File: src/rtl/ysyx_22040895_mdu.sv
// Iterative RV64M/RV32M multiply/divide unit for the execute stage.
// Radix-2 shift-add multiply, restoring divide; special cases finish at accept.
module ysyx_22040895_mdu #(
    parameter int XLEN = 64
) (
    input  logic            clk,
    input  logic            rst,
    input  logic            valid_i,
    output logic            ready_o,
    input  logic [3:0]      mduop_i,
    input  logic [XLEN-1:0] op1_i,
    input  logic [XLEN-1:0] op2_i,
    input  logic            flush_i,
    output logic            valid_o,
    input  logic            ready_i,
    output logic [XLEN-1:0] result_o,
    output logic            busy_o
);
    localparam int CW = $clog2(XLEN + 1);
    localparam logic [XLEN-1:0] MOST_NEG = {1'b1, {(XLEN-1){1'b0}}};

    typedef enum logic [1:0] {IDLE, CALC, DONE} state_t;
    state_t state, state_nxt;

    // Operation decode
    logic op_illegal, op_w, op_mul, op_hi, op_rem, sgn1, sgn2;
    always_comb begin
        op_illegal = 1'b0;
        op_w       = 1'b0;
        op_mul     = 1'b0;
        op_hi      = 1'b0;
        op_rem     = 1'b0;
        sgn1       = 1'b0;
        sgn2       = 1'b0;
        case (mduop_i)
            4'd0:  begin op_mul = 1'b1; sgn1 = 1'b1; sgn2 = 1'b1; end
            4'd1:  begin op_mul = 1'b1; op_hi = 1'b1; sgn1 = 1'b1; sgn2 = 1'b1; end
            4'd2:  begin op_mul = 1'b1; op_hi = 1'b1; sgn1 = 1'b1; end
            4'd3:  begin op_mul = 1'b1; op_hi = 1'b1; end
            4'd4:  begin sgn1 = 1'b1; sgn2 = 1'b1; end
            4'd5:  ;
            4'd6:  begin op_rem = 1'b1; sgn1 = 1'b1; sgn2 = 1'b1; end
            4'd7:  op_rem = 1'b1;
            4'd8:  begin op_w = 1'b1; op_mul = 1'b1; sgn1 = 1'b1; sgn2 = 1'b1; end
            4'd9:  begin op_w = 1'b1; sgn1 = 1'b1; sgn2 = 1'b1; end
            4'd10: op_w = 1'b1;
            4'd11: begin op_w = 1'b1; op_rem = 1'b1; sgn1 = 1'b1; sgn2 = 1'b1; end
            4'd12: begin op_w = 1'b1; op_rem = 1'b1; end
            default: op_illegal = 1'b1;
        endcase
        if (XLEN == 32 && op_w) begin
            op_illegal = 1'b1;
            op_w       = 1'b0;
        end
    end

    // Operand preparation: width/sign extension, then magnitudes
    logic [XLEN-1:0] ext1, ext2, mag1, mag2;
    logic            neg1, neg2;
    always_comb begin
        ext1 = op1_i;
        ext2 = op2_i;
        if (op_w) begin
            ext1 = sgn1 ? XLEN'($signed(op1_i[31:0])) : XLEN'(op1_i[31:0]);
            ext2 = sgn2 ? XLEN'($signed(op2_i[31:0])) : XLEN'(op2_i[31:0]);
        end
        neg1 = sgn1 & ext1[XLEN-1];
        neg2 = sgn2 & ext2[XLEN-1];
        mag1 = neg1 ? -ext1 : ext1;
        mag2 = neg2 ? -ext2 : ext2;
    end

    // Divide-by-zero and signed overflow, compared at the operation's width
    logic            div0, ovf, spec_hit;
    logic [XLEN-1:0] dvd_w, spec_val;
    always_comb begin
        dvd_w    = op_w ? XLEN'($signed(op1_i[31:0])) : op1_i;
        div0     = op_w ? (op2_i[31:0] == 32'd0) : (op2_i == '0);
        ovf      = sgn1 & (op_w ? (op1_i[31:0] == 32'h8000_0000 && op2_i[31:0] == 32'hFFFF_FFFF)
                                : (op1_i == MOST_NEG && op2_i == '1));
        spec_hit = 1'b0;
        spec_val = '0;
        if (!op_illegal && !op_mul) begin
            if (div0) begin
                spec_hit = 1'b1;
                spec_val = op_rem ? dvd_w : '1;
            end else if (ovf) begin
                spec_hit = 1'b1;
                spec_val = op_rem ? '0 : dvd_w;
            end
        end
    end

    logic            accept, last_iter;
    logic [CW-1:0]   cnt;
    logic            w_r, mul_r, hi_r, rem_r, negq_r, negr_r;

    assign accept    = (state == IDLE) && valid_i && !flush_i;
    assign last_iter = cnt == (w_r ? CW'(31) : CW'(XLEN - 1));

    always_ff @(posedge clk or posedge rst) begin
        if (rst) state <= IDLE;
        else     state <= state_nxt;
    end

    always_comb begin
        state_nxt = state;
        case (state)
            IDLE:    if (accept) state_nxt = (spec_hit || op_illegal) ? DONE : CALC;
            CALC:    if (last_iter) state_nxt = DONE;
            DONE:    if (ready_i) state_nxt = IDLE;
            default: state_nxt = IDLE;
        endcase
        if (flush_i) state_nxt = IDLE;
    end

    assign ready_o = (state == IDLE);
    assign valid_o = (state == DONE);
    assign busy_o  = (state == CALC) || (state == DONE);

    // Iteration datapath; the result is formed from post-iteration values so
    // the last iteration and the sign fix-up share the CALC->DONE edge.
    logic [2*XLEN-1:0] prod, mcand, prod_nxt, prod_s;
    logic [XLEN-1:0]   mplier, quo, rmd, dvsr;
    logic [XLEN-1:0]   quo_nxt, rmd_nxt, quo_s, rmd_s, raw, final_val, result_r;
    logic [XLEN:0]     shifted;
    logic              ge;
    always_comb begin
        prod_nxt = mplier[0] ? prod + mcand : prod;
        shifted  = {rmd, quo[XLEN-1]};
        ge       = shifted >= {1'b0, dvsr};
        rmd_nxt  = ge ? XLEN'(shifted - {1'b0, dvsr}) : shifted[XLEN-1:0];
        quo_nxt  = {quo[XLEN-2:0], ge};
        prod_s   = negq_r ? -prod_nxt : prod_nxt;
        quo_s    = negq_r ? -quo_nxt : quo_nxt;
        rmd_s    = negr_r ? -rmd_nxt : rmd_nxt;
        if (mul_r) raw = hi_r ? prod_s[2*XLEN-1:XLEN] : prod_s[XLEN-1:0];
        else       raw = rem_r ? rmd_s : quo_s;
        final_val = w_r ? XLEN'($signed(raw[31:0])) : raw;
    end

    always_ff @(posedge clk or posedge rst) begin
        if (rst) begin
            cnt      <= '0;
            w_r      <= 1'b0;
            mul_r    <= 1'b0;
            hi_r     <= 1'b0;
            rem_r    <= 1'b0;
            negq_r   <= 1'b0;
            negr_r   <= 1'b0;
            prod     <= '0;
            mcand    <= '0;
            mplier   <= '0;
            rmd      <= '0;
            quo      <= '0;
            dvsr     <= '0;
            result_r <= '0;
        end else if (accept) begin
            cnt    <= '0;
            w_r    <= op_w;
            mul_r  <= op_mul;
            hi_r   <= op_hi;
            rem_r  <= op_rem;
            negq_r <= neg1 ^ neg2;
            negr_r <= neg1;
            prod   <= '0;
            mcand  <= (2*XLEN)'(mag1);
            mplier <= mag2;
            rmd    <= '0;
            // W dividends are left-aligned so 32 iterations consume them fully
            quo    <= op_w ? (mag1 << (XLEN - 32)) : mag1;
            dvsr   <= mag2;
            if (op_illegal || spec_hit) result_r <= spec_val;
        end else if (state == CALC && !flush_i) begin
            cnt    <= cnt + CW'(1);
            prod   <= prod_nxt;
            mcand  <= mcand << 1;
            mplier <= mplier >> 1;
            rmd    <= rmd_nxt;
            quo    <= quo_nxt;
            if (last_iter) result_r <= final_val;
        end
    end

    assign result_o = result_r;

endmodule

File: config.mk
export PLATFORM = ihp-sg13g2
export DESIGN_NAME = ysyx_22040895_mdu
export DESIGN_NICKNAME = d
export VERILOG_FILES = /design/src/rtl/ysyx_22040895_mdu.sv
export SDC_FILE = /design/constraint.sdc
export NUM_CORES = 2
export LEC_CHECK = 0
export ABC_AREA = 1
export BUFFER_PORTS_ARGS = -buffer_cell sg13g2_buf_4
export CAP_MARGIN = 20
export CORE_ASPECT_RATIO = 1.5
export CORE_MARGIN = 24
export CORE_UTILIZATION = 64
export DETAILED_ROUTE_END_ITERATION = 10
export GPL_TIMING_DRIVEN = 0
export HOLD_SLACK_MARGIN = 0.08
export PLACE_DENSITY = 0.94
export SLEW_MARGIN = 20
export SYNTH_ARGS = -nofsm -noshare
export SYNTH_HDL_FRONTEND = slang
export SYNTH_SLANG_ARGS = --single-unit
File: constraint.sdc
create_clock -name clk -period 13.7 [get_ports clk]
set_clock_uncertainty 0.05 [all_clocks]
set_input_delay 0 -clock clk [delete_from_list [all_inputs] [get_ports clk]]
set_output_delay 0 -clock clk [all_outputs]
set_load 0.05 [all_outputs]
==> summary.txt <==
Die
  • Die H: ~500 um
  • Tap cell count: 0
  • Starting Density: 64.87%
  • Num rows: about 120
  • Io pins: 204
  • Die area: roughly 0.19 mm2
  • Chip width: ~360 um
  • Area of the core: 0.1434 mm2

Critical path
  • Critical Path RT: 13.92 ns
  • Buf/Inv on CP: 21
  • Slowest CP cell: buf_1
  • Arrival time worst endpoint: approximately 8.9 ns
  • Cell mode on critical path: nand2_1
  • Endpoint class of the critical path: register
  • CP max stage delay: ~0.29 ns
  • CP Launch Type: register
  • CP Class: reg -> reg
  • CP top delay family: simple AND/OR/NAND/NOR gates
  • CP max FO: 8

Power
  • Pleak: between 3000 and 4000 nW
  • Net Switching: 3.862 mW
  • Clk pwr share: between 15 and 20%
  • Switching Fraction: about two fifths
  • Seq pwr share: roughly 34%
  • Cell Pwr Density: 88.68 mW/mm2
  • Internal power: 5.535 mW
  • VDD IR max: ~3.6 mV
  • Combinational Power Share: around half
  • Power, Total: between 9 and 10 mW

Logic synthesis
  • Area fraction of the dominant cell type after synthesis: ~31%
  • Yosys top cell by area: dfrbpq_1
  • Combinational family with the most area after synthesis: simple AND/OR/NAND/NOR gates
  • Yosys reg bits: 591
  • Avg Inst Size Synth: approximately 11 um2
  • Xor/xnor share of the synthesized area: under 10%
  • Mapped Nets: slightly above 8000
  • Post-synthesis mux area share: 0.03900%
  • Mapped Area: 0.09305 mm2
  • Synth area leaders: dfrbpq_1 (31%), nand2_1 (10%), o21ai_1 (9.0%)
  • Sequential fraction of the synthesis area: between 30% and 40%
  • Post-synthesis instance total: roughly 8100
  • Yosys cell types: 39
  • Synth warn: 1
  • Simple-Gate Fraction of Synth Area: a little under 30%
  • Post-synthesis compound-gate area fraction: a little over a fifth

Global routing
  • GR Overflow Total: 0
  • Initial antenna violation count: 0
  • Total track usage: between 20 and 25%
  • Vias in the first global route: a little under 60000
  • First-pass GRT wire length: around 470000 um
  • Largest net degree at the start of global routing: 17

CTS
  • Root buf cell: buf_16
  • CTS tree: built
  • CTS hold repair buffers: about 160
  • Clock edge transition at the registers on the reported setup and hold paths: 0.03 ns
  • H-tree depth: 4
  • Clk buf depth: 3
  • Num Clock Sinks: just under 600
  • Postcts setup bufs: 0
  • CTS resizes: 0
  • Worst-Skew Late Latency: just over 0.4 ns
  • CTS buffer count: approximately 90

Hold path
  • Hold Crit Class: in -> reg

Timing
  • Max-fanout violation count: 1
  • Fmax: between 100 and 150 MHz
  • Final setup margin: 4.991 ns
  • Fin. Hold Viols: 0
  • Setup violators final: 0
  • Slew @ Worst Pin: between 0.6 and 0.7 ns
  • Period utilization: 63.57%
  • Final Max Slew Viols: 0
  • Tmin final: about 8.7 ns
  • Hold WS: roughly 0.16 ns
  • RSZ-0062 raised after global routing: no
  • Max-slew headroom: between 70% and 80%

Layout
  • FILL cells: around 6200
  • # nets final: ~9100
  • Area growth syn-to-layout: 13.93%
  • Antenna Cells: 0
  • Share of cells above drive strength 1: under 10%

Routing
  • Detail Route Antenna Nets: 0
  • DR pass1 iterations: 11
  • Drt wl/cell: around 38 um
  • Via-per-instance ratio: roughly 7.5
  • WL final: 337800 um
  • DRT iter0 DRCs: about 11000
  • Drt drc: 2
  • Via Count: 67400

Placed design
  • Port Buf Inserts: 191
  • Final GP Congestion: between 0.7 and 0.8
  • Final HPWL DP: ~270000 um
  • Place WS: ~5.8 ns

Run status
  • Status: finished with violations
  • Failing checks: design-rule violations, max-fanout violations

Run
  • Max-Cap Viols: 0
path summary, 6_finish.rpt:
| check | from | endpoint | slack, ns | depth (start not counted) |
|---|---|---|---|---|
| worst max-delay path | quo[63] | result_o[61] | 4.99 | 67 |
| worst min-delay path | op2_i[61] | dvsr[62] | 0.16 | 6 |
| worst max register to register | quo[63] | result_o[61] | 4.99 | 67 |
| worst min register to register | result_o[17] | result_o[17] | 0.24 | 2 |
| max in group asynchronous | rst | result_o[60] | 11.96 | 8 |
| min in group asynchronous | rst | quo[24] | 0.58 | 4 |
layout make-up:
class                   count  area, um2  share of cell area (%)
multi-input cells        5758      51250                   48.35
flip-flops and latches    591      28950                   27.31
repair buffers            783       8557                   8.072
inverters                1195       6619                   6.244
plain buffers             572       6225                   5.872
clock buffers              97       4400                   4.150
clock inverters             1      5.443                0.005135
registers in the layout (all words and copies together) (netlist names):
register	count
cnt	7
dvsr	64
hi_r	1
mcand	128
mplier	64
mul_r	1
negq_r	1
negr_r	1
prod	128
quo	64
rem_r	1
result_o	64
rmd	64
state	2
w_r	1
power by group through the flow:
stage	Combinational, mW	Clock (mW)	Sequential, mW
2_1_floorplan	2.80	0	3.38
3_3_place_gp	3.94	0	3.34
3_5_place_dp	4.22	0	3.23
4_1_cts	4.32	1.57	3.21
5_1_grt	4.82	1.64	3.26
6_report	4.57	1.60	3.24
cells in the final DEF (no fill, tap or decap), types with 11 or more instances in the layout:
| cell | instances |
|---|---|
| nand2_1 | 1291 |
| inv_1 | 1155 |
| nor2_1 | 1076 |
| o21ai_1 | 927 |
| buf_1 | 884 |
| a21oi_1 | 768 |
| dfrbpq_1 | 591 |
| nand3_1 | 407 |
| xnor2_1 | 241 |
| buf_4 | 222 |
| a22oi_1 | 211 |
| dlygate4sd3_1 | 164 |
| nor2b_1 | 136 |
| buf_16 | 131 |
| a21o_1 | 107 |
| nand2b_1 | 103 |
| nor3_1 | 97 |
| nand3b_1 | 60 |
| a221oi_1 | 48 |
| nand2_2 | 43 |
| nand4_1 | 42 |
| nor4_1 | 40 |
| nor2_2 | 39 |
| and2_1 | 36 |
| inv_2 | 32 |
| buf_8 | 31 |
| a21oi_2 | 25 |
| xor2_1 | 23 |
| buf_2 | 18 |
| and3_1 | 13 |
| nor3_2 | 11 |
metrics by stage:
step	cells	TNS, ns	util [%]	area, um2
floorplan	8116	0	-	93050
CTS	8996	0	73.90	106000
global route	8997	0	73.91	106000
finish	8997	0	73.91	106000
global placement	8307	-110.72	66.80	95820
detailed placement	8734	0	68.96	98920
synthesized netlist by cell type (all sizes together):
cell type	n
dlygate4sd2	2
dfrbpq	591
nor2b	141
mux2	2
or3	1
and2	36
a221oi	48
nand2	1334
nor2	1115
a21oi	793
o21ai	927
nand2b	106
inv	1195
buf	570
a22oi	211
xor2	23
a21o	107
and3	13
xnor2	241
nand3	407
nand4	42
nand3b	60
nor4	40
or2	2
and4	1
nor3	108
cells by family after synthesis:
family          after synthesis
buf+inv                    1767
flops                       591
mux                           2
simple gates               3406
xor+xnor                    264
compound gates             2086
per-layer routing:
layer   wire length (um)  vias to the layer above  global-route usage, %  part of all wire (%)
Metal3            110700                     8060                  27.23                    33
Metal2            120800                    29760                  50.13                    36
Metal4            100600                     1144                  17.64                    30
Metal1                 -                    28440                      -                     -
Metal5              5676                        -                0.07782                   1.7
worst min-delay path: cells and delay by family:
family | cells | cell delay, ns
buffers and inverters | 2 | 0.11
AO/OA/AOI/OAI | 4 | 0.45
Note: power is estimated with default switching activity, not from simulation.
